This run uses the ASAP7 PDK with modified .lib files. The gates' delay, capacitance and power values were changed, so the results differ from those of the original ASAP7. The other PDK files (.lef, .gds, wire RC) are unchanged.

## src/rtl/adsr_pkg.sv

```systemverilog
// Shared types and level arithmetic for the ADSR envelope generator.
// Holds the state encoding, the field widths and the saturating step helpers.
package adsr_pkg;

  localparam int STATE_W = 3;
  localparam int LEVEL_W = 8;
  localparam int RATE_W  = 4;

  typedef enum logic [STATE_W-1:0] {
    ST_IDLE    = 3'd0,
    ST_ATTACK  = 3'd1,
    ST_DECAY   = 3'd2,
    ST_SUSTAIN = 3'd3,
    ST_RELEASE = 3'd4
  } env_state_e;

  localparam logic [LEVEL_W-1:0] LEVEL_MAX = '1;

  // A zero rate means "jump straight to the target" rather than "never move".
  function automatic logic [LEVEL_W-1:0] add_sat(input logic [LEVEL_W-1:0] lvl,
                                                 input logic [RATE_W-1:0]  rate);
    logic [LEVEL_W:0] sum;
    sum = {1'b0, lvl} + {{(LEVEL_W-RATE_W+1){1'b0}}, rate};
    if (rate == '0 || sum[LEVEL_W]) return LEVEL_MAX;
    return sum[LEVEL_W-1:0];
  endfunction

  function automatic logic [LEVEL_W-1:0] sub_floor(input logic [LEVEL_W-1:0] lvl,
                                                   input logic [RATE_W-1:0]  rate,
                                                   input logic [LEVEL_W-1:0] floor_lvl);
    logic [LEVEL_W:0] diff;
    diff = {1'b0, lvl} - {{(LEVEL_W-RATE_W+1){1'b0}}, rate};
    if (rate == '0 || diff[LEVEL_W] || diff[LEVEL_W-1:0] <= floor_lvl) return floor_lvl;
    return diff[LEVEL_W-1:0];
  endfunction

endpackage

```

## src/rtl/adsr_env_if.sv

```systemverilog
// Control/status bundle of the ADSR envelope: gate and rates in, level and state out.
// The controller drives through master; the envelope block sits on slave.
interface adsr_env_if;
  import adsr_pkg::*;

  logic                gate;
  logic [RATE_W-1:0]   attack_rate;
  logic [RATE_W-1:0]   decay_rate;
  logic [LEVEL_W-1:0]  sustain_lvl;
  logic [RATE_W-1:0]   release_rate;
  logic [LEVEL_W-1:0]  duty_cycle;
  logic [STATE_W-1:0]  env_state;
  logic                busy;

  modport master (
    output gate, attack_rate, decay_rate, sustain_lvl, release_rate,
    input  duty_cycle, env_state, busy
  );

  modport slave (
    input  gate, attack_rate, decay_rate, sustain_lvl, release_rate,
    output duty_cycle, env_state, busy
  );

endinterface

```

## src/rtl/adsr_tick.sv

```systemverilog
// Free-running 8-bit PWM period counter plus a down-counting wrap divider that
// emits a one-cycle tick on every TICK_DIV-th 255->0 wrap.
module adsr_tick #(
  parameter int TICK_DIV = 1
) (
  input  logic       clk,
  input  logic       rst,
  output logic [7:0] cnt,
  output logic       tick
);

  localparam logic [7:0] WRAP_LOAD = 8'(TICK_DIV - 1);

  logic [7:0] cnt_q, cnt_d;
  logic [7:0] wrap_q, wrap_d;
  logic       tick_q, tick_d;

  always_comb begin
    cnt_d  = cnt_q + 8'd1;
    wrap_d = wrap_q;
    tick_d = 1'b0;
    if (cnt_q == 8'hFF) begin
      if (wrap_q == 8'd0) begin
        tick_d = 1'b1;
        wrap_d = WRAP_LOAD;
      end else begin
        wrap_d = wrap_q - 8'd1;
      end
    end
  end

  always_ff @(posedge clk or posedge rst) begin
    if (rst) begin
      cnt_q  <= '0;
      wrap_q <= '0;
      tick_q <= 1'b0;
    end else begin
      cnt_q  <= cnt_d;
      wrap_q <= wrap_d;
      tick_q <= tick_d;
    end
  end

  assign cnt  = cnt_q;
  assign tick = tick_q;

endmodule

```

## src/rtl/adsr_env.sv

```systemverilog
// ADSR envelope FSM; the level only moves on envelope ticks so duty_cycle is PWM-safe.
// Defining ADSR_ENV_PWM_EN adds the registered pwm_o output driven from the tick counter.
//
// state      | meaning
// IDLE       | note off, level parked at 0
// ATTACK     | ramping up toward 255
// DECAY      | ramping down toward sustain_lvl
// SUSTAIN    | holding sustain_lvl while gate is high
// RELEASE    | ramping down toward 0 after gate fell
module adsr_env
  import adsr_pkg::*;
#(
  parameter int TICK_DIV = 1
) (
  input  logic        clk,
  input  logic        rst,
  adsr_env_if.slave   env
`ifdef ADSR_ENV_PWM_EN
  ,
  output logic        pwm_o
`endif
);

  logic [7:0]         cnt;
  logic               tick;
  env_state_e         state_q, state_d;
  logic [LEVEL_W-1:0] level_q, level_d;
  logic               gate_q;
  logic               busy_q, busy_d;
  logic               rise, fall;

  adsr_tick #(.TICK_DIV(TICK_DIV)) u_tick (
    .clk  (clk),
    .rst  (rst),
    .cnt  (cnt),
    .tick (tick)
  );

  // An accepted gate edge wins over a coincident tick, so that tick's level step is dropped.
  always_comb begin
    rise    = env.gate & ~gate_q;
    fall    = ~env.gate & gate_q;
    state_d = state_q;
    level_d = level_q;
    if (rise) begin
      state_d = ST_ATTACK;
    end else if (fall && (state_q inside {ST_ATTACK, ST_DECAY, ST_SUSTAIN})) begin
      state_d = ST_RELEASE;
    end else if (tick) begin
      case (state_q)
        ST_ATTACK: begin
          level_d = add_sat(level_q, env.attack_rate);
          if (level_d == LEVEL_MAX) state_d = ST_DECAY;
        end
        ST_DECAY: begin
          level_d = sub_floor(level_q, env.decay_rate, env.sustain_lvl);
          if (level_d == env.sustain_lvl) state_d = ST_SUSTAIN;
        end
        ST_SUSTAIN: level_d = env.sustain_lvl;
        ST_RELEASE: begin
          level_d = sub_floor(level_q, env.release_rate, '0);
          if (level_d == '0) state_d = ST_IDLE;
        end
        default: ;
      endcase
    end
    busy_d = (state_d != ST_IDLE);
  end

`ifdef ADSR_ENV_PWM_EN
  logic pwm_q, pwm_d;
  assign pwm_d = (cnt < level_q);
  assign pwm_o = pwm_q;
`else
  logic unused_cnt;
  assign unused_cnt = ^cnt;
`endif

  always_ff @(posedge clk or posedge rst) begin
    if (rst) begin
      state_q <= ST_IDLE;
      level_q <= '0;
      gate_q  <= 1'b0;
      busy_q  <= 1'b0;
`ifdef ADSR_ENV_PWM_EN
      pwm_q   <= 1'b0;
`endif
    end else begin
      state_q <= state_d;
      level_q <= level_d;
      gate_q  <= env.gate;
      busy_q  <= busy_d;
`ifdef ADSR_ENV_PWM_EN
      pwm_q   <= pwm_d;
`endif
    end
  end

  assign env.duty_cycle = level_q;
  assign env.env_state  = state_q;
  assign env.busy       = busy_q;

endmodule

```

## src/flat_wrapper.sv

```systemverilog
// flat-port wrapper written by rule: the top's interface ports become plain ports
module adsr_env_flat import adsr_pkg::*;
#(
  parameter int TICK_DIV = 1
)
  (clk, rst, env_gate, env_attack_rate, env_decay_rate, env_sustain_lvl, env_release_rate, env_duty_cycle, env_env_state, env_busy);
  adsr_env_if env_i ();
  input  logic clk;
  input  logic rst;
  input wire logic [$bits(env_i.gate)-1:0] env_gate;
  input wire logic [$bits(env_i.attack_rate)-1:0] env_attack_rate;
  input wire logic [$bits(env_i.decay_rate)-1:0] env_decay_rate;
  input wire logic [$bits(env_i.sustain_lvl)-1:0] env_sustain_lvl;
  input wire logic [$bits(env_i.release_rate)-1:0] env_release_rate;
  output wire logic [$bits(env_i.duty_cycle)-1:0] env_duty_cycle;
  output wire logic [$bits(env_i.env_state)-1:0] env_env_state;
  output wire logic [$bits(env_i.busy)-1:0] env_busy;
  assign env_i.gate = env_gate;
  assign env_i.attack_rate = env_attack_rate;
  assign env_i.decay_rate = env_decay_rate;
  assign env_i.sustain_lvl = env_sustain_lvl;
  assign env_i.release_rate = env_release_rate;
  assign env_duty_cycle = env_i.duty_cycle;
  assign env_env_state = env_i.env_state;
  assign env_busy = env_i.busy;
  adsr_env #(.TICK_DIV(TICK_DIV)) u_core (.clk(clk), .rst(rst), .env(env_i));
endmodule
```

## config.mk

```make
export PLATFORM = asap7
export DESIGN_NAME = adsr_env_flat
export DESIGN_NICKNAME = d
export VERILOG_FILES = /design/src/rtl/adsr_pkg.sv /design/src/rtl/adsr_env_if.sv /design/src/rtl/adsr_tick.sv /design/src/rtl/adsr_env.sv /design/src/flat_wrapper.sv
export SDC_FILE = /design/constraint.sdc
export NUM_CORES = 1
export LEC_CHECK = 0
export BC_NLDM_LIB_FILES = /design/modified/asap7sc7p5t_AO_RVT_FF_nldm_211120.lib /design/modified/asap7sc7p5t_INVBUF_RVT_FF_nldm_220122.lib /design/modified/asap7sc7p5t_OA_RVT_FF_nldm_211120.lib /design/modified/asap7sc7p5t_SIMPLE_RVT_FF_nldm_211120.lib /design/modified/asap7sc7p5t_SEQ_RVT_FF_nldm_220123.lib
export BUFFER_PORTS_ARGS = -buffer_cell BUFx2_ASAP7_75t_R
export CAP_MARGIN = 5
export CORE_MARGIN = 1
export CORE_UTILIZATION = 45
export CORNER = BC
export CTS_BUF_LIST = BUFx16f_ASAP7_75t_R
export CTS_CLUSTER_DIAMETER = 5
export DETAILED_ROUTE_END_ITERATION = 16
export PLACE_DENSITY = 0.76
export SYNTH_ARGS = -nofsm -noshare
export SYNTH_HDL_FRONTEND = slang
export SYNTH_SLANG_ARGS = --single-unit
```

## constraint.sdc

```tcl
# times in ps, capacitances in fF
create_clock -name clk -period 1150 [get_ports clk]
set_clock_uncertainty 20 [all_clocks]
set_input_delay 230 -clock clk [delete_from_list [all_inputs] [get_ports clk]]
set_output_delay 230 -clock clk [all_outputs]
set_load 0.5 [all_outputs]
```

## asap7_excerpts/config.mk

```make
# From asap7/config.mk (excerpt)
# A value set with ?= is a default, which the design's own settings replace.
export DONT_USE_CELLS          = *x1p*_ASAP7* *xp*_ASAP7*
export DONT_USE_CELLS          += SDF* ICG*
export PLACE_DENSITY ?= 0.60
export MIN_ROUTING_LAYER       ?= M2
export MIN_CLK_ROUTING_LAYER   ?= M4
export MAX_ROUTING_LAYER       ?= M7
```

## asap7_excerpts/tech.lef

```lef
# From asap7/lef/asap7_tech_1x_201209.lef (excerpt)
LAYER M1
  TYPE ROUTING ;
  DIRECTION VERTICAL ;
  PITCH 0.036 ;
  WIDTH 0.018 ;
END M1
LAYER M2
  TYPE ROUTING ;
  DIRECTION HORIZONTAL ;
  WIDTH 0.018 ;
  PITCH 0.045 0.036 ;
END M2
LAYER M3
  TYPE ROUTING ;
  DIRECTION VERTICAL ;
  PITCH 0.036 ;
  WIDTH 0.018 ;
END M3
LAYER M4
  TYPE ROUTING ;
  DIRECTION HORIZONTAL ;
  PITCH 0.048 ;
  WIDTH 0.024 ;
END M4
LAYER M5
  TYPE ROUTING ;
  DIRECTION VERTICAL ;
  PITCH 0.048 ;
  WIDTH 0.024 ;
END M5
LAYER M6
  TYPE ROUTING ;
  DIRECTION HORIZONTAL ;
  PITCH 0.064 ;
  WIDTH 0.032 ;
END M6
LAYER M7
  TYPE ROUTING ;
  DIRECTION VERTICAL ;
  PITCH 0.064 ;
  WIDTH 0.032 ;
  TYPE ROUTING ;
  DIRECTION VERTICAL ;
END M7
# From asap7/lef/asap7sc7p5t_28_R_1x_220121a.lef (excerpt)
SITE asap7sc7p5t
  CLASS CORE ;
  SIZE 0.054 BY 0.270 ;
END asap7sc7p5t
```

## asap7_excerpts/setRC.tcl

```tcl
# From asap7/setRC.tcl (excerpt)
# kohm/um and fF/um, for estimates until the routed wires are extracted.
set_layer_rc -layer M2 -resistance 4.62311E-02 -capacitance 1.84542E-01
set_layer_rc -layer M3 -resistance 3.63251E-02 -capacitance 1.53955E-01
set_layer_rc -layer M4 -resistance 2.03083E-02 -capacitance 1.89434E-01
set_layer_rc -layer M5 -resistance 1.93005E-02 -capacitance 1.71593E-01
set_layer_rc -layer M6 -resistance 1.18619E-02 -capacitance 1.76146E-01
set_layer_rc -layer M7 -resistance 1.25311E-02 -capacitance 1.47030E-01
set_wire_rc -signal -resistance 3.23151E-02 -capacitance 1.73323E-01
set_wire_rc -clock -resistance 5.13971E-02 -capacitance 1.44549E-01
```

## asap7_excerpts/modified/cells.lib

```liberty
/* Modified .lib (not the original ASAP7 values) */
/* An excerpt, not the whole library; the values are the modified ones that the flow read. Cells:
   for some kinds of gate, the type with the most total area after synthesis of the first run. Some
   cells of the worst setup path after synthesis of the first run are included. Some of that path's
   arcs have their delay table, with only the index points near the path's slews and loads. Of an
   arc's conditions, only those that set its delay on the path are kept. The other tables are
   samples, cut to their first index points. Units and nominal conditions, the same in each file,
   are given once. Everything else is left out. */
/* /design/modified/asap7sc7p5t_AO_RVT_FF_nldm_211120.lib (modified) */
library (asap7sc7p5t_AO_RVT_FF_nldm_211120) {
  delay_model : table_lookup;
  capacitive_load_unit (1,ff);
  leakage_power_unit : "1pW";
  time_unit : "1ps";
  voltage_unit : "1V";
  nom_voltage : 0.77;
  lu_table_template (delay_template_7x7_x1) {
    variable_1 : input_net_transition;
    variable_2 : total_output_net_capacitance;
  }
  cell (AO21x1_ASAP7_75t_R) {
    area : 0.08748;
    leakage_power () {
      value : 77.0942;
    }
    pin (Y) {
      direction : output;
      function : "(A1 * A2) + (B)";
      max_capacitance : 46.08;
      timing () {
        related_pin : "A1";
        timing_sense : positive_unate;
        timing_type : combinational;
        cell_rise (delay_template_7x7_x1) {
          index_1 ("5, 10");
          index_2 ("0.72, 1.44");
          values ( \
            "14.5205, 17.1992", \
            "15.5544, 18.2375" \
          );
        }
      }
    }
    pin (A1) {
      direction : input;
      capacitance : 0.440206;
    }
    pin (A2) {
      direction : input;
      capacitance : 0.450263;
    }
    pin (B) {
      direction : input;
      capacitance : 0.450469;
    }
  }
}
/* /design/modified/asap7sc7p5t_INVBUF_RVT_FF_nldm_220122.lib (modified) */
library (asap7sc7p5t_INVBUF_RVT_FF_nldm_211120) {
  lu_table_template (delay_template_7x7_x1) {
    variable_1 : input_net_transition;
    variable_2 : total_output_net_capacitance;
  }
  cell (BUFx2_ASAP7_75t_R) {
    area : 0.0729;
    leakage_power () {
      value : 152.213;
    }
    pin (Y) {
      direction : output;
      function : "A";
      max_capacitance : 92.16;
    }
    pin (A) {
      direction : input;
      capacitance : 0.519338;
    }
  }
  cell (BUFx6f_ASAP7_75t_R) {
    area : 0.1458;
    pin (Y) {
      direction : output;
      function : "A";
      max_capacitance : 184.32;
      timing () {
        related_pin : "A";
        timing_sense : positive_unate;
        timing_type : combinational;
        cell_rise (delay_template_7x7_x1) {
          index_1 ("20, 40, 80");
          index_2 ("2.88, 5.76, 11.52, 23.04");
          values ( \
            "24.7704, 27.5402, 32.278, 41.0676", \
            "30.397, 33.2443, 38.1009, 46.8875", \
            "37.694, 40.7103, 45.729, 54.5294" \
          );
        }
      }
    }
    pin (A) {
      direction : input;
      capacitance : 1.19984;
    }
  }
  cell (INVx1_ASAP7_75t_R) {
    area : 0.04374;
    leakage_power () {
      value : 54.1429;
    }
    pin (Y) {
      direction : output;
      function : "!A";
      max_capacitance : 46.08;
      timing () {
        related_pin : "A";
        timing_sense : negative_unate;
        timing_type : combinational;
        cell_rise (delay_template_7x7_x1) {
          index_1 ("5, 10, 20");
          index_2 ("0.72, 1.44");
          values ( \
            "5.66287, 7.81609", \
            "7.27438, 9.64965", \
            "9.55497, 12.7101" \
          );
        }
      }
    }
    pin (A) {
      direction : input;
      capacitance : 0.50595;
    }
  }
}
/* /design/modified/asap7sc7p5t_OA_RVT_FF_nldm_211120.lib (modified) */
library (asap7sc7p5t_OA_RVT_FF_nldm_211120) {
  lu_table_template (delay_template_7x7_x1) {
    variable_1 : input_net_transition;
    variable_2 : total_output_net_capacitance;
  }
  cell (OA21x2_ASAP7_75t_R) {
    area : 0.10206;
    leakage_power () {
      value : 137.336;
    }
    pin (Y) {
      direction : output;
      function : "(A1 * B) + (A2 * B)";
      max_capacitance : 92.16;
    }
    pin (A1) {
      direction : input;
      capacitance : 0.581256;
    }
    pin (A2) {
      direction : input;
      capacitance : 0.609581;
    }
    pin (B) {
      direction : input;
      capacitance : 0.598142;
    }
  }
  cell (OAI21x1_ASAP7_75t_R) {
    area : 0.11664;
    pin (Y) {
      direction : output;
      function : "(!A1 * !A2) + (!B)";
      max_capacitance : 46.08;
      timing () {
        related_pin : "B";
        timing_sense : negative_unate;
        timing_type : combinational;
        when : "(!A1 * A2)";
        cell_rise (delay_template_7x7_x1) {
          index_1 ("5, 10, 20");
          index_2 ("1.44, 2.88");
          values ( \
            "6.65298, 9.08764", \
            "8.493, 11.0904", \
            "11.1446, 14.5381" \
          );
        }
      }
    }
    pin (A1) {
      direction : input;
      capacitance : 1.16486;
    }
    pin (A2) {
      direction : input;
      capacitance : 1.01418;
    }
    pin (B) {
      direction : input;
      capacitance : 1.29616;
    }
  }
}
/* /design/modified/asap7sc7p5t_SIMPLE_RVT_FF_nldm_211120.lib (modified) */
library (asap7sc7p5t_SIMPLE_RVT_FF_nldm_250407) {
  lu_table_template (delay_template_7x7) {
    variable_1 : input_net_transition;
    variable_2 : total_output_net_capacitance;
  }
  power_lut_template (power_template_7x7) {
    variable_1 : input_transition_time;
    variable_2 : total_output_net_capacitance;
  }
  cell (AND2x2_ASAP7_75t_R) {
    area : 0.08748;
    cell_leakage_power : 82.2506;
    leakage_power () {
      value : 82.2506;
    }
    pin (Y) {
      direction : output;
      function : "(A * B)";
      max_capacitance : 92.16;
    }
    pin (A) {
      direction : input;
      capacitance : 0.548561;
    }
    pin (B) {
      direction : input;
      capacitance : 0.559701;
    }
  }
  cell (AND3x1_ASAP7_75t_R) {
    area : 0.08748;
    pin (Y) {
      direction : output;
      function : "(A * B * C)";
      max_capacitance : 46.08;
      timing () {
        related_pin : "C";
        timing_sense : positive_unate;
        timing_type : combinational;
        cell_rise (delay_template_7x7) {
          index_1 ("5, 10, 20");
          index_2 ("0.72, 1.44");
          values ( \
            "26.387, 30.3987", \
            "27.4182, 31.4226", \
            "29.264, 33.2819" \
          );
        }
      }
    }
    pin (A) {
      direction : input;
      capacitance : 0.633722;
    }
    pin (B) {
      direction : input;
      capacitance : 0.594074;
    }
    pin (C) {
      direction : input;
      capacitance : 0.626054;
    }
  }
  cell (FAx1_ASAP7_75t_R) {
    area : 0.20412;
    pin (CON) {
      direction : output;
      function : "(!A * !B) + (!A * !CI) + (!B * !CI)";
      max_capacitance : 46.08;
      timing () {
        related_pin : "CI";
        timing_sense : negative_unate;
        timing_type : combinational;
        when : "(!A * B)";
        cell_rise (delay_template_7x7) {
          index_1 ("5, 10, 20");
          index_2 ("0.72, 1.44, 2.88, 5.76");
          values ( \
            "21.0207, 27.0769, 38.888, 62.1869", \
            "23.2443, 29.3397, 41.2356, 64.6088", \
            "28.0518, 34.1199, 46.0281, 69.4866" \
          );
        }
      }
    }
    pin (SN) {
      direction : output;
      function : "(A * B * !CI) + (A * !B * CI) + (!A * B * CI) + (!A * !B * !CI)";
      max_capacitance : 46.08;
    }
    pin (A) {
      direction : input;
      capacitance : 1.94112;
    }
    pin (B) {
      direction : input;
      capacitance : 2.12988;
    }
    pin (CI) {
      direction : input;
      capacitance : 1.56873;
    }
  }
  cell (MAJx2_ASAP7_75t_R) {
    area : 0.13122;
    cell_leakage_power : 125.764;
    leakage_power () {
      value : 125.764;
    }
    pin (Y) {
      direction : output;
      function : "(A * B) + (A * C) + (B * C)";
      max_capacitance : 92.16;
    }
    pin (A) {
      direction : input;
      capacitance : 0.627085;
    }
    pin (B) {
      direction : input;
      capacitance : 1.18816;
    }
    pin (C) {
      direction : input;
      capacitance : 1.02321;
    }
  }
  cell (NAND2x1_ASAP7_75t_R) {
    area : 0.08748;
    cell_leakage_power : 67.9112;
    leakage_power () {
      value : 67.9112;
    }
    pin (Y) {
      direction : output;
      function : "(!A) + (!B)";
      max_capacitance : 46.08;
      timing () {
        related_pin : "A";
        timing_sense : negative_unate;
        timing_type : combinational;
        cell_rise (delay_template_7x7) {
          index_1 ("5, 10, 20");
          index_2 ("0.72, 1.44, 2.88");
          values ( \
            "8.91818, 11.2208, 15.6967", \
            "10.8031, 13.1194, 17.6258", \
            "14.1384, 16.8945, 21.5786" \
          );
        }
      }
    }
    pin (A) {
      direction : input;
      capacitance : 0.744496;
    }
    pin (B) {
      direction : input;
      capacitance : 0.745579;
    }
  }
  cell (NOR2x1_ASAP7_75t_R) {
    area : 0.08748;
    cell_leakage_power : 41.2856;
    leakage_power () {
      value : 41.2856;
    }
    pin (Y) {
      direction : output;
      function : "(!A * !B)";
      max_capacitance : 46.08;
      timing () {
        related_pin : "A";
        timing_sense : negative_unate;
        timing_type : combinational;
        cell_rise (delay_template_7x7) {
          index_1 ("5, 10");
          index_2 ("0.72, 1.44");
          values ( \
            "11.4636, 14.6553", \
            "13.5227, 16.8162" \
          );
        }
      }
    }
    pin (A) {
      direction : input;
      capacitance : 1.10033;
    }
    pin (B) {
      direction : input;
      capacitance : 1.11523;
    }
  }
  cell (OR3x1_ASAP7_75t_R) {
    area : 0.08748;
    cell_leakage_power : 72.8067;
    leakage_power () {
      value : 72.8067;
    }
    pin (Y) {
      direction : output;
      function : "(A) + (B) + (C)";
      max_capacitance : 46.08;
      internal_power () {
        related_pin : "C";
        rise_power (power_template_7x7) {
          index_1 ("5, 10");
          index_2 ("0.72, 1.44");
          values ( \
            "0.628487, 0.649054", \
            "0.612841, 0.629196" \
          );
        }
      }
    }
    pin (A) {
      direction : input;
      capacitance : 0.594862;
    }
    pin (B) {
      direction : input;
      capacitance : 0.558;
    }
    pin (C) {
      direction : input;
      capacitance : 0.588104;
    }
  }
  cell (OR4x1_ASAP7_75t_R) {
    area : 0.10206;
    pin (Y) {
      direction : output;
      function : "(A) + (B) + (C) + (D)";
      max_capacitance : 46.08;
      timing () {
        related_pin : "C";
        timing_sense : positive_unate;
        timing_type : combinational;
        cell_fall (delay_template_7x7) {
          index_1 ("5, 10");
          index_2 ("0.72, 1.44, 2.88");
          values ( \
            "28.0123, 31.2406, 36.5095", \
            "29.0129, 32.2263, 37.5012" \
          );
        }
      }
    }
    pin (A) {
      direction : input;
      capacitance : 0.597806;
    }
    pin (B) {
      direction : input;
      capacitance : 0.558417;
    }
    pin (C) {
      direction : input;
      capacitance : 0.557224;
    }
    pin (D) {
      direction : input;
      capacitance : 0.573703;
    }
  }
  cell (TIEHIx1_ASAP7_75t_R) {
    area : 0.04374;
    cell_leakage_power : 1.6605;
    leakage_power () {
      value : 1.6605;
    }
    pin (H) {
      direction : output;
      function : "1";
    }
  }
  cell (XNOR2x1_ASAP7_75t_R) {
    area : 0.17496;
    pin (Y) {
      direction : output;
      function : "(A * B) + (!A * !B)";
      max_capacitance : 46.08;
      timing () {
        related_pin : "B";
        timing_sense : positive_unate;
        timing_type : combinational;
        when : "A";
        cell_rise (delay_template_7x7) {
          index_1 ("80, 160");
          index_2 ("0.72, 1.44, 2.88");
          values ( \
            "39.9068, 42.5328, 47.0289", \
            "48.0652, 50.9228, 55.6288" \
          );
        }
      }
    }
    pin (A) {
      direction : input;
      capacitance : 1.14323;
    }
    pin (B) {
      direction : input;
      capacitance : 1.15548;
    }
  }
  cell (XNOR2x2_ASAP7_75t_R) {
    area : 0.16038;
    cell_leakage_power : 282.488;
    leakage_power () {
      value : 282.488;
    }
    pin (Y) {
      direction : output;
      function : "(A * B) + (!A * !B)";
      max_capacitance : 92.16;
      internal_power () {
        related_pin : "B";
        rise_power (power_template_7x7) {
          index_1 ("5, 10");
          index_2 ("1.44, 2.88");
          values ( \
            "1.7297, 1.757", \
            "1.71318, 1.73884" \
          );
        }
      }
    }
    pin (A) {
      direction : input;
      capacitance : 0.735923;
    }
    pin (B) {
      direction : input;
      capacitance : 0.689751;
    }
  }
}
/* /design/modified/asap7sc7p5t_SEQ_RVT_FF_nldm_220123.lib (modified) */
library (asap7sc7p5t_SEQ_RVT_FF_nldm_220123) {
  lu_table_template (delay_template_7x7) {
    variable_1 : input_net_transition;
    variable_2 : total_output_net_capacitance;
  }
  power_lut_template (passive_power_template_7x1) {
    variable_1 : input_transition_time;
  }
  cell (DFFASRHQNx1_ASAP7_75t_R) {
    area : 0.37908;
    leakage_power () {
      value : 327.954;
    }
    pin (QN) {
      direction : output;
      function : "IQN";
      max_capacitance : 46.08;
      timing () {
        related_pin : "CLK";
        timing_sense : non_unate;
        timing_type : rising_edge;
        cell_rise (delay_template_7x7) {
          index_1 ("5, 10, 20");
          index_2 ("0.72, 1.44");
          values ( \
            "47.6576, 52.2138", \
            "49.6121, 54.1813", \
            "53.1052, 57.6749" \
          );
        }
      }
    }
    pin (CLK) {
      direction : input;
      capacitance : 0.432711;
      internal_power () {
        when : "(!D * !RESETN * !SETN * !QN)";
        rise_power (passive_power_template_7x1) {
          index_1 ("5, 10");
          values ( \
            "0.565305, 0.557125" \
          );
        }
      }
    }
    pin (D) {
      direction : input;
      capacitance : 0.536149;
    }
    pin (RESETN) {
      direction : input;
      capacitance : 0.690502;
    }
    pin (SETN) {
      direction : input;
      capacitance : 1.00144;
    }
    ff (IQN,IQNN) {
      clear : "!SETN";
      clocked_on : "CLK";
      next_state : "!D";
      preset : "!RESETN";
    }
  }
}
```

The following results are with the modified .lib, not the original.
# The excerpt's cells in the synthesized netlist of the first run
# synth_cell_usage
cell_type,n,total_area_um2
DFFASRHQNx1,30,11.372
XNOR2x2,27,4.330
OR3x1,24,2.100
OA21x2,20,2.041
AND2x2,20,1.750
NAND2x1,18,1.575
INVx1,34,1.487
AO21x1,16,1.400
MAJx2,10,1.312
AND3x1,14,1.225
FAx1,5,1.021
OR4x1,10,1.021
NOR2x1,11,0.962
BUFx2,12,0.875
OAI21x1,6,0.700
BUFx6f,3,0.437
XNOR2x1,2,0.350
TIEHIx1,1,0.044
other types (20),73,9.623
all cells,336,43.623

# Worst setup path after synthesis of the first run, arc by arc
# No wires, ideal clock.
# synth_path_start
path_type,input-to-reg
input_arrival_ps,230.0
# synth_path_arcs
cell_type,pins,edges,input_transition_ps,load_fF,arc_delay_ps,out_arrival_ps
AND2x2,B to Y,fall to fall,0.0,1.57,19.2,249.2
FAx1,CI to CON,fall to rise,11.8,2.67,40.4,289.6
XNOR2x1,B to Y,rise to rise,84.4,1.38,42.8,332.4
XNOR2x2,B to Y,rise to rise,43.6,1.11,48.0,380.4
XNOR2x2,B to Y,rise to fall,15.2,0.59,43.4,423.8
OR3x1,A to Y,fall to fall,11.2,0.56,21.3,445.1
OR4x1,C to Y,fall to fall,8.7,0.93,29.7,474.8
OA221x2,B2 to Y,fall to fall,12.4,3.32,34.0,508.8
OAI21x1,B to Y,fall to rise,17.7,2.40,12.7,521.5
BUFx6f,A to Y,rise to rise,28.0,6.58,30.5,552.0
AND3x1,C to Y,rise to rise,17.1,1.14,31.1,583.0
OR4x1,B to Y,rise to rise,18.5,0.59,15.2,598.2
AND3x2,B to Y,rise to rise,7.4,0.54,29.4,627.7
# synth_capture
arrival_time_ps,627.7
required_ps,1110.5
setup_slack_ps,482.8

The following results are with the modified .lib, not the original.
==> qor.yml, run 1 <==
status: "complete, no violations"
overflow: 0
cts_max_level: 2
grt_pass1_vias: 3032
first_iter_violations: 89
dr_wl_m3_um: 448
clockPowerShare_pct: 43.4
yosysSeqAreaShare_pct: 26.07
min_path_type: "flop to flop"
path_clk_slew_ps: 11
power.leakage_nw: 39.28
path_cells: "BUFx2 -> AND2x2 -> FAx1 -> XNOR2x1 -> XNOR2x2 -> XNOR2x2 -> OR3x1 -> OR4x1 -> OA221x2 -> OAI21x1 -> NOR3x1 -> OR4x1 -> AND3x2"
synthTopCellsByCount: "34 x INVx1, 30 x DFFASRHQNx1, 27 x XNOR2x2"
cts_buffer_depth: 2
start_kind: "primary input"
netlist_area_sq_um: 43.62
r2r_cells: 12
numPortBuffers: 34
core_region_area_sq_um: 95.00
drtAntennaViolNets: 0
rsz0062_at_grt: "no"
ys_seq_elements: 30
drt-total-wl_um: 836
firstDrtPassIters: 4
cpMaxStageDelayCell: "XNOR2x2"
drv_slew: 0
cts_setup_buffers: 0
synth.avg_cell_area_sq_um: 0.1298
grt_usage_pct: 7.432
cp.required_ps: 1173
setup.worst_path.end_class: "flop"
layout.nets: 418
drc: 0
multi_input_area_sq_um: 29.26
cts_tree: "done"
power_frac_seq_pct: 31.1
synthTopCellsByArea: "DFFASRHQNx1 26%, XNOR2x2 9.9%, OR3x1 4.8%"
slowest_delay_ps: 49
ys.warnings.count: 1
wl_m2_um: 301
initial_core_util_pct: 45.92
area_delta_synth_final_pct: 14.07
via_per_inst: 7.080
setup_viol: 0
p_int_w: 0.0001135
synth_cell_types: 38
synth_top_area_share_pct: 26.07
ff2ff_setup_slack_ps: 601
peakVddDrop_uv: 1011
num_vias: 3271
antennaDiodeCount: 0
power_switching_w: 0.00003102
p_sw_share_pct: 21.46
finalSetupTns_ps: 0
die_area_sq_um: 140.3
ctsResizeCount: 0
hold_buffers: 0
worst_pin_slew_ps: 175.9
r2r-start: "u_core.env.duty_cycle[0]"
num_rows: 36
clock_latency_ps: 50
ioPinCount: 35
crit_start: "env_decay_rate[0]"
routedWlPerCell_um: 1.810
yosysTopAreaCell: "DFFASRHQNx1"
period_needed_ps: 654.4
grt_pass1_wl_um: 1357
root_buffer: "BUFx16f"
ys.flop_type: "DFFASRHQNx1"
critPathCapture: "u_core.env.duty_cycle[5]"
drive_gt1_share_pct: 37.95
grt_max_degree: 31
hold_violations: 0
path_class: "primary input to flop"
reg2reg_to: "u_core.env.duty_cycle[5]"
synth_most_common_cell: "INVx1"
die_h_um: 11.85
route.m4.wl_um: 57
cts_buffers: 5
place_inst: 455
synth_async_sr_flop_share_pct: 100.0
final-seq-area_sq_um: 11.37
post_layout_nonfiller_instances: 462
routabilityCongestion: 0.5640
p_comb_share_pct: 25.5
arrival_ps: 678
critPathTopFamily: "simple AND/OR/NAND/NOR gates"
drv_cap: 0
p_per_area_nw_per_um2: 2904
fmax_ghz: 1.528
netlist_instances: 336
hpwlAfterDp_um: 672.3
relSlewSlack_pct: 45.04
cts.sinks: 30
die_w_um: 11.85
fin_crit_sh_pct: 56.91
crit_cells: 13
crit_buf_inv: 1
cp_max_fo: 12
fillCellCount: 520
[layout make-up]
class / instances / share of cell area (%)
clock buffer: 5 / 3.223
clock inverter: 2 / 0.1758
inverter: 35 / 3.106
multi-input combinational: 254 / 58.80
sequential: 30 / 22.85
tap: 72 / 4.219
tie: 30 / 2.637
timing repair buffer: 34 / 4.981
[kinds of logic (layout without fill, tap and decap cells)]
family          Yosys count  count (layout)  synth area share (%)
xor+xnor                 37              37                 13.67
compound gates           86              86                 23.46
flops                    30              30                 26.07
other cells               1              30                0.1003
fa+ha+maj                15              15                 5.348
simple gates            116             116                 24.60
buf+inv                  51              76                 6.751
[sequential cells by signal, indices dropped and copies added (netlist names)]
| signal | cells |
|---|---|
| u_core.env.busy | 1 |
| u_core.env.duty_cycle | 8 |
| u_core.env.env_state | 3 |
| u_core.gate_q | 1 |
| u_core.u_tick.cnt | 8 |
| u_core.u_tick.tick | 1 |
| u_core.u_tick.wrap_q | 8 |
[worst register-to-register path: stages, from the launching register on]
cell and delay [ps]:
DFFASRHQNx1 79, AND2x2 46, FAx1 43, XNOR2x1 44
XNOR2x2 49, XNOR2x2 44, OR3x1 23, OR4x1 32
OA221x2 35, OAI21x1 26, NOR3x1 46, OR4x1 35
AND3x2 21
[routing by layer]
layer | vias to the layer above | global-route usage [%] | share of wire [%]
M1 | 1247 | - | -
M2 | 1820 | 15.81 | 36
M3 | 171 | 16.59 | 54
M4 | 33 | 1.541 | 6.8
M7 | - | 0 | 0
M6 | 0 | 0 | 0
M5 | 0 | 1.928 | 3.5
[placed cells by master (no fill, tap or decap), types with 5 or more instances in the layout]
master	instances
AND2x2	20
AND3x1	14
AND4x1	5
AO21x1	16
AO221x1	8
AOI21x1	9
AOI22x1	6
BUFx16f	5
BUFx2	34
DFFASRHQNx1	30
FAx1	5
INVx1	36
MAJx2	10
NAND2x1	18
NOR2x1	11
OA211x2	10
OA21x2	20
OAI21x1	6
OR2x2	5
OR3x1	24
OR4x1	10
TIEHIx1	30
XNOR2x2	27
XOR2x2	8
[how the worst min path moves through the flow]
stage | startpoint | endpoint | slack, ps | depth (start not counted)
floorplan | u_core.u_tick.wrap_q[7] | u_core.u_tick.wrap_q[7] | 27 | 1
global placement | u_core.u_tick.wrap_q[7] | u_core.u_tick.wrap_q[7] | 29 | 1
detailed placement | u_core.u_tick.wrap_q[7] | u_core.u_tick.wrap_q[7] | 31 | 1
CTS | u_core.u_tick.cnt[0] | u_core.u_tick.cnt[0] | 30 | 0
global route | u_core.u_tick.cnt[0] | u_core.u_tick.cnt[0] | 32 | 0
finish | u_core.u_tick.cnt[0] | u_core.u_tick.cnt[0] | 29 | 0
[power groups by stage]
stage          Sequential (W)   Clock, W  Combinational (W)
2_1_floorplan       0.0000446          0          0.0000329
4_1_cts             0.0000449  0.0000635          0.0000368
6_report            0.0000449  0.0000628          0.0000368
3_5_place_dp        0.0000458          0          0.0000367
5_1_grt             0.0000450  0.0000648          0.0000383
3_3_place_gp        0.0000458          0          0.0000366
[through the flow]
step	instance area (sq um)	total power, W	hold slack, ps	utilization [%]	worst slack (ps)
3_5_place_dp	48.07	0.00008255	30.82	50.60	448.4
6_report	49.76	0.0001445	29.32	52.38	495.6
3_3_place_gp	48.07	0.00008236	28.80	50.60	456.5
5_1_grt	49.76	0.0001481	31.58	52.38	483.6
2_1_floorplan	44.89	0.00007747	27.05	-	482.8
4_1_cts	49.76	0.0001452	29.68	52.38	499.3
No activity file was read; power rests on OpenSTA's default activity.
==> run 2: changes to the inputs <==
- ABC_AREA: default -> 1
- PLACE_DENSITY: 0.76 -> 0.79
- clock period: 1150 -> 565 ps (I/O delays scaled with it)
The following results are with the modified .lib, not the original.
==> qor.yml, run 2 <==
status: "complete, no violations"
synth_cell_types: 31  # -18%
clock_latency_ps: 51  # about the same
hold_buffers: 0  # unchanged
final_cell_mix: "112 x NAND2x1, 82 x INVx1, 48 x AOI21x1"
numPortBuffers: 34  # unchanged
start_kind: "primary input"
num_rows: 37  # +2.8%
die_h_um: 12.28  # +3.7%
setup.worst_path.end_class: "flop"
crit_top_cell: "NAND2x2"
die_area_sq_um: 150.7  # +7.4%
drive_gt1_share_pct: 21.12  # -17 points
critPathTopFamily: "simple AND/OR/NAND/NOR gates"
cts_buffers: 5  # unchanged
grt_pass1_vias: 3356  # +11%
antennaDiodeCount: 0  # unchanged
ctsResizeCount: 0  # unchanged
firstDrtPassIters: 3  # -1
area_delta_synth_final_pct: 15.82
yosysSeqAreaShare_pct: 23.92  # -2.2 points
layout.nets: 510  # +22%
num_vias: 3415  # +4.4%
fin_crit_sh_pct: 75.66
relSlewSlack_pct: 44.34  # -0.69 points
netlist_instances: 414  # +23%
place_inst: 549  # +21%
cpMaxStageDelayCell: "FAx1"
dp_slack_ps: 89.15  # -359.2 ps
ys.flop_type: "DFFASRHQNx1"
synth_async_sr_flop_share_pct: 100.0  # unchanged
worst_pin_slew_ps: 178.1  # +2.218 ps
cp.required_ps: 576  # -597 ps
finalSetupTns_ps: 0  # unchanged
hpwlAfterDp_um: 747.9  # +11%
synthTopCellsByCount: "112 x NAND2x1, 82 x INVx1, 48 x AOI21x1"
cts_buffer_depth: 2  # unchanged
path_class: "primary input to flop"
cts_tree: "done"
cp_max_fo: 9  # -3
drc: 0  # unchanged
post_layout_nonfiller_instances: 557  # +21%
drt-total-wl_um: 871  # +4.2%
hold_violations: 0  # unchanged
yosysTopAreaCell: "DFFASRHQNx1"
grt_max_degree: 31  # unchanged
grt_pass1_wl_um: 1487  # +9.6%
ys.warnings.count: 1  # unchanged
netlist_area_sq_um: 47.55  # +9.0%
synthTopCellsByArea: "DFFASRHQNx1 24%, NAND2x1 21%, AOI21x1 12%"
synth_most_common_cell: "NAND2x1"
path_clk_slew_ps: 11  # about the same
slowest_delay_ps: 35  # -14 ps
initial_core_util_pct: 46.63  # +0.71 points
synth.avg_cell_area_sq_um: 0.1148  # -12%
period_needed_ps: 427.5
fin_hold_ws_ps: 25.80  # -3.520 ps
first_iter_violations: 50  # -44%
peakVddDrop_uv: 2149  # +110%
core_region_area_sq_um: 102.0  # +7.3%
synth_top_area_share_pct: 23.92  # -2.2 points
root_buffer: "BUFx16f"
setup_viol: 0  # unchanged
overflow: 0  # unchanged
drtAntennaViolNets: 0  # unchanged
crit_buf_inv: 4  # +3
ioPinCount: 35  # unchanged
cts_setup_buffers: 0  # unchanged
ys_seq_elements: 30  # unchanged
p_per_area_nw_per_um2: 4855  # +67%
fin_ws_ps: 137.5  # -358.1 ps
fmax_ghz: 2.339
routedWlPerCell_um: 1.564  # -14%
via_per_inst: 6.131  # -13%
drv_slew: 0  # unchanged
final_common_cell: "NAND2x1"
cts.sinks: 30  # unchanged
min_path_type: "flop to flop"
power.leakage_nw: 40.29  # +2.6%
rsz0062_at_grt: "no"
grt_usage_pct: 7.502  # +0.070 points
arrival_ps: 439  # -239 ps
routabilityCongestion: 0.6048  # +7.2%
cts_max_level: 2  # unchanged
die_w_um: 12.28  # +3.7%
path_cells: "BUFx2 -> NAND2x1 -> INVx1 -> FAx1 -> NAND3x1 -> NAND2x1 -> AOI21x1 -> NAND2x2 -> NAND2x2 -> NAND2x2 -> NAND2x2 -> INVx2 -> AOI21x1 -> AOI21x1 -> NAND2x2 -> NAND2x2 -> INVx6 -> NAND2x1 -> NAND2x1 -> AOI21x1"
drv_cap: 0  # unchanged
==> run 2: cell types whose count changed in the layout (fill, tap and decap cells not counted), sizes merged, moves of 9 or more <==
cell	delta
NAND2	+104
INV	+59
AOI21	+39
XNOR2	-27
OR3	-22
AND3	-16
AND2	-14
NAND3	+13
OA21	-12
OAI21	+11
MAJ	-9
OA211	-9
==> run 2: final timing paths <==
kind                                          startpoint                  endpoint  slack (ps)  depth (start not counted)
worst min register to register      u_core.u_tick.cnt[0]      u_core.u_tick.cnt[0]          26                          0
worst max register to register  u_core.env.duty_cycle[0]  u_core.env.duty_cycle[6]         140                         19
worst max-delay path                   env_decay_rate[0]  u_core.env.duty_cycle[2]         138                         20
worst min-delay path                u_core.u_tick.cnt[0]      u_core.u_tick.cnt[0]          26                          0
max in group asynchronous                            rst  u_core.env.duty_cycle[2]         410                          2
min in group asynchronous                            rst   u_core.u_tick.wrap_q[1]          85                          2
==> run 2: area by class of cell <==
cell class                      count  area (sq um)
Clock buffer                        5         1.604
Clock inverter                      3        0.2333
Fill cell                         544         46.89
Inverter                           93         4.418
Multi-Input combinational cell    288         31.49
Sequential cell                    30         11.37
Tap cell                           74         2.158
Tie cell                           30         1.312
Timing Repair Buffer               34         2.479
==> run 2: where the power goes <==
group          switching [W]  leakage [nW]  internal [W]
clock              0.0000351          3.12     0.0000991
sequential        0.00000124          5.44     0.0000864
combinational      0.0000255          31.7     0.0000201
total              0.0000618          40.3      0.000206
==> run 2: kinds of logic (layout without fill, tap and decap cells) <==
group | count (synthesis) | in the layout | share of synthesized area [%]
other cells | 1 | 30 | 0.09200
flops | 30 | 30 | 23.92
xor+xnor | 18 | 18 | 6.072
compound gates | 94 | 94 | 23.00
simple gates | 170 | 170 | 34.74
fa+ha+maj | 6 | 6 | 2.423
buf+inv | 95 | 135 | 9.752
==> run 2: per-layer routing <==
layer  routed length, um  up-vias  share of wire (%)  track usage, %
M1                     -     1383                  -               -
M2                   305     1846                 35           16.08
M3                   464      161                 53           16.78
M4                    77       25                8.8           1.595
M5                    23        0                2.6           1.704
M6                     0        0                  0               0
M7                     0        -                  0               0
==> run 2: worst reg2reg max path, delay by kind of cell, from the launching register on <==
kind,cells,stage delay (ps)
DFF,1,72
buffers and inverters,3,34
adders and majority gates,1,36
and+or+nand+nor,11,188
AOI/OAI and AO/OA,4,58
==> run 2: through the flow <==
step	power [W]	util, %	instance area [sq um]
after CTS	0.0002689	54.01	55.07
after floorplan	0.0001239	-	48.81
final	0.0002674	54.01	55.07
after global placement	0.0001345	52.21	53.23
after detailed placement	0.0001351	52.21	53.23
after global routing	0.0002743	54.01	55.07
==> run 3: changes to the inputs <==
- clock period: 565 -> 357 ps (I/O delays scaled with it)
The following results are with the modified .lib, not the original.
==> qor.yml, run 3 (synthesis results as in run 2) <==
final_common_cell: "NAND2x1"
hpwlAfterDp_um: 808.6  # +8.1%
rsz0062_at_grt: "yes"
post_layout_nonfiller_instances: 622  # +12%
grt_pass1_wl_um: 1592  # +7.1%
setup.worst_path.end_class: "flop"
status: "finished, violations left"
fin_hold_ws_ps: 5.292  # -20.51 ps
die_area_sq_um: 150.7  # unchanged
first_iter_violations: 92  # +84%
cp.required_ps: 369  # -207 ps
arrival_ps: 401  # -37 ps
path_cells: "NAND2x1 -> INVx2 -> FAx1 -> NAND3x1 -> NAND2x1 -> AOI21x1 -> BUFx3 -> NAND2x1 -> NAND2x1 -> AOI21x1 -> NAND2x1 -> INVx1 -> NAND3x1 -> NAND2x2 -> NAND2x2 -> INVx6 -> NAND2x1 -> NAND2x1 -> AOI21x1"
crit_top_cell: "NAND2x1"
dp_slack_ps: -64.51  # -153.7 ps
period_needed_ps: 388.7
die_w_um: 12.28  # unchanged
ioPinCount: 35  # unchanged
layout.nets: 575  # +13%
hold_violations: 0  # unchanged
power.leakage_nw: 53.32  # +32%
die_h_um: 12.28  # unchanged
min_path_type: "primary input to flop"
place_inst: 603  # +9.8%
num_vias: 3651  # +6.9%
grt_pass1_vias: 3589  # +6.9%
core_region_area_sq_um: 102.0  # unchanged
drt-total-wl_um: 954  # +9.5%
cts.sinks: 30  # unchanged
cpMaxStageDelayCell: "DFFASRHQNx1"
violations: "setup timing"
routedWlPerCell_um: 1.534  # -1.9%
fin_ws_ps: -31.70  # -169.2 ps
clock_latency_ps: 51  # about the same
routabilityCongestion: 0.5935  # -1.9%
fin_crit_sh_pct: 108.9
drc: 0  # unchanged
slowest_delay_ps: 56  # +21 ps
grt_max_degree: 31  # unchanged
multi_input_area_sq_um: 31.87  # +1.2%
final_area_sq_um: 61.40  # +11%
relSlewSlack_pct: 43.78  # -0.56 points
fillCellCount: 528  # -2.9%
peakVddDrop_uv: 3293  # +53%
cp_max_fo: 8  # -1
drtAntennaViolNets: 0  # unchanged
path_class: "flop to flop"
via_per_inst: 5.870  # -4.3%
area_delta_synth_final_pct: 29.13
crit_start: "u_core.env.duty_cycle[0]"
drv_cap: 0  # unchanged
setup_viol: 12  # +12
cts_buffer_depth: 2  # unchanged
cts_tree: "done"
antennaDiodeCount: 0  # unchanged
overflow: 0  # unchanged
path_clk_slew_ps: 12  # about the same
final-seq-area_sq_um: 11.37  # unchanged
fin_util_pct: 60.22  # +6.2 points
hp-start: "env_gate"
start_kind: "flop"
drive_gt1_share_pct: 31.75  # +11 points
root_buffer: "BUFx16f"
final_cell_mix: "109 x NAND2x1, 78 x INVx1, 63 x BUFx3"
cts_buffers: 5  # unchanged
drv_slew: 0  # unchanged
grt_usage_pct: 8.073  # +0.57 points
initial_core_util_pct: 46.63  # unchanged
cts_max_level: 2  # unchanged
firstDrtPassIters: 4  # +1
p_per_area_nw_per_um2: 7581  # +56%
numPortBuffers: 34  # unchanged
placed_cell_area_sq_um: 57.98  # +8.9%
r2r-start: "u_core.env.duty_cycle[0]"
num_rows: 37  # unchanged
fmax_ghz: 2.573
worst_pin_slew_ps: 179.9  # +1.804 ps
-- run 3: repair_timing --
item                                    CTS  global route
gates resized for setup                   8             0
setup buffers                             7             3
endpoints found under the setup margin   12            12
pin swaps                                14            18
hold buffers                              0             0
cloned                                    1             0
-- run 3: final timing paths --
check,slack [ps],endpoint,cells after the start
setup / recovery,-32,u_core.env.duty_cycle[6],19
max in group asynchronous,241,u_core.env.duty_cycle[3],2
min in group asynchronous,42,u_core.u_tick.wrap_q[7],2
hold reg to reg,25,u_core.u_tick.cnt[0],0
hold / removal,5,u_core.gate_q,1
setup reg to reg,-32,u_core.env.duty_cycle[6],19
-- run 3: metrics by stage --
step	power, W	setup TNS (ps)
after floorplan	0.0001963	-220.6
after global placement	0.0002245	-568.3
after detailed placement	0.0002258	-671.1
after CTS	0.0004669	-306.7
after global routing	0.0004767	-510.0
final	0.0004654	-344.5
-- run 3: cell type report --
class / count / share of cell area (%)
clock buffers: 6 / 3.135
clock inverters: 2 / 0.2137
inverters: 93 / 7.314
multi-input cells: 289 / 51.91
flip-flops and latches: 30 / 18.52
well taps: 74 / 3.515
tie cells: 30 / 2.137
repair buffers: 98 / 13.25
-- run 3: critical path, delay by kind of cell, from the launching register on --
kind / cells / cell delay, ps
AND/OR/NAND/NOR: 11 / 155
buffers and inverters: 4 / 62
adder cells (fa/ha/maj): 1 / 25
flip-flops: 1 / 56
AO/OA/AOI/OAI: 3 / 49
-- run 3: where the power goes --
group | internal (W) | switching, W | leakage, nW | total, W
sequential | 0.000137 | 0.00000199 | 5.44 | 0.000139
clock | 0.000185 | 0.0000559 | 3.56 | 0.000240
combinational | 0.0000433 | 0.0000430 | 44.3 | 0.0000863
total | 0.000365 | 0.000101 | 53.3 | 0.000465
-- run 3: metal layers --
metal  wire [um]  track usage (%)
M6             0                0
M3           524            18.40
M2           328            16.99
M5            26            1.869
M7             0                0
M4            74            1.569
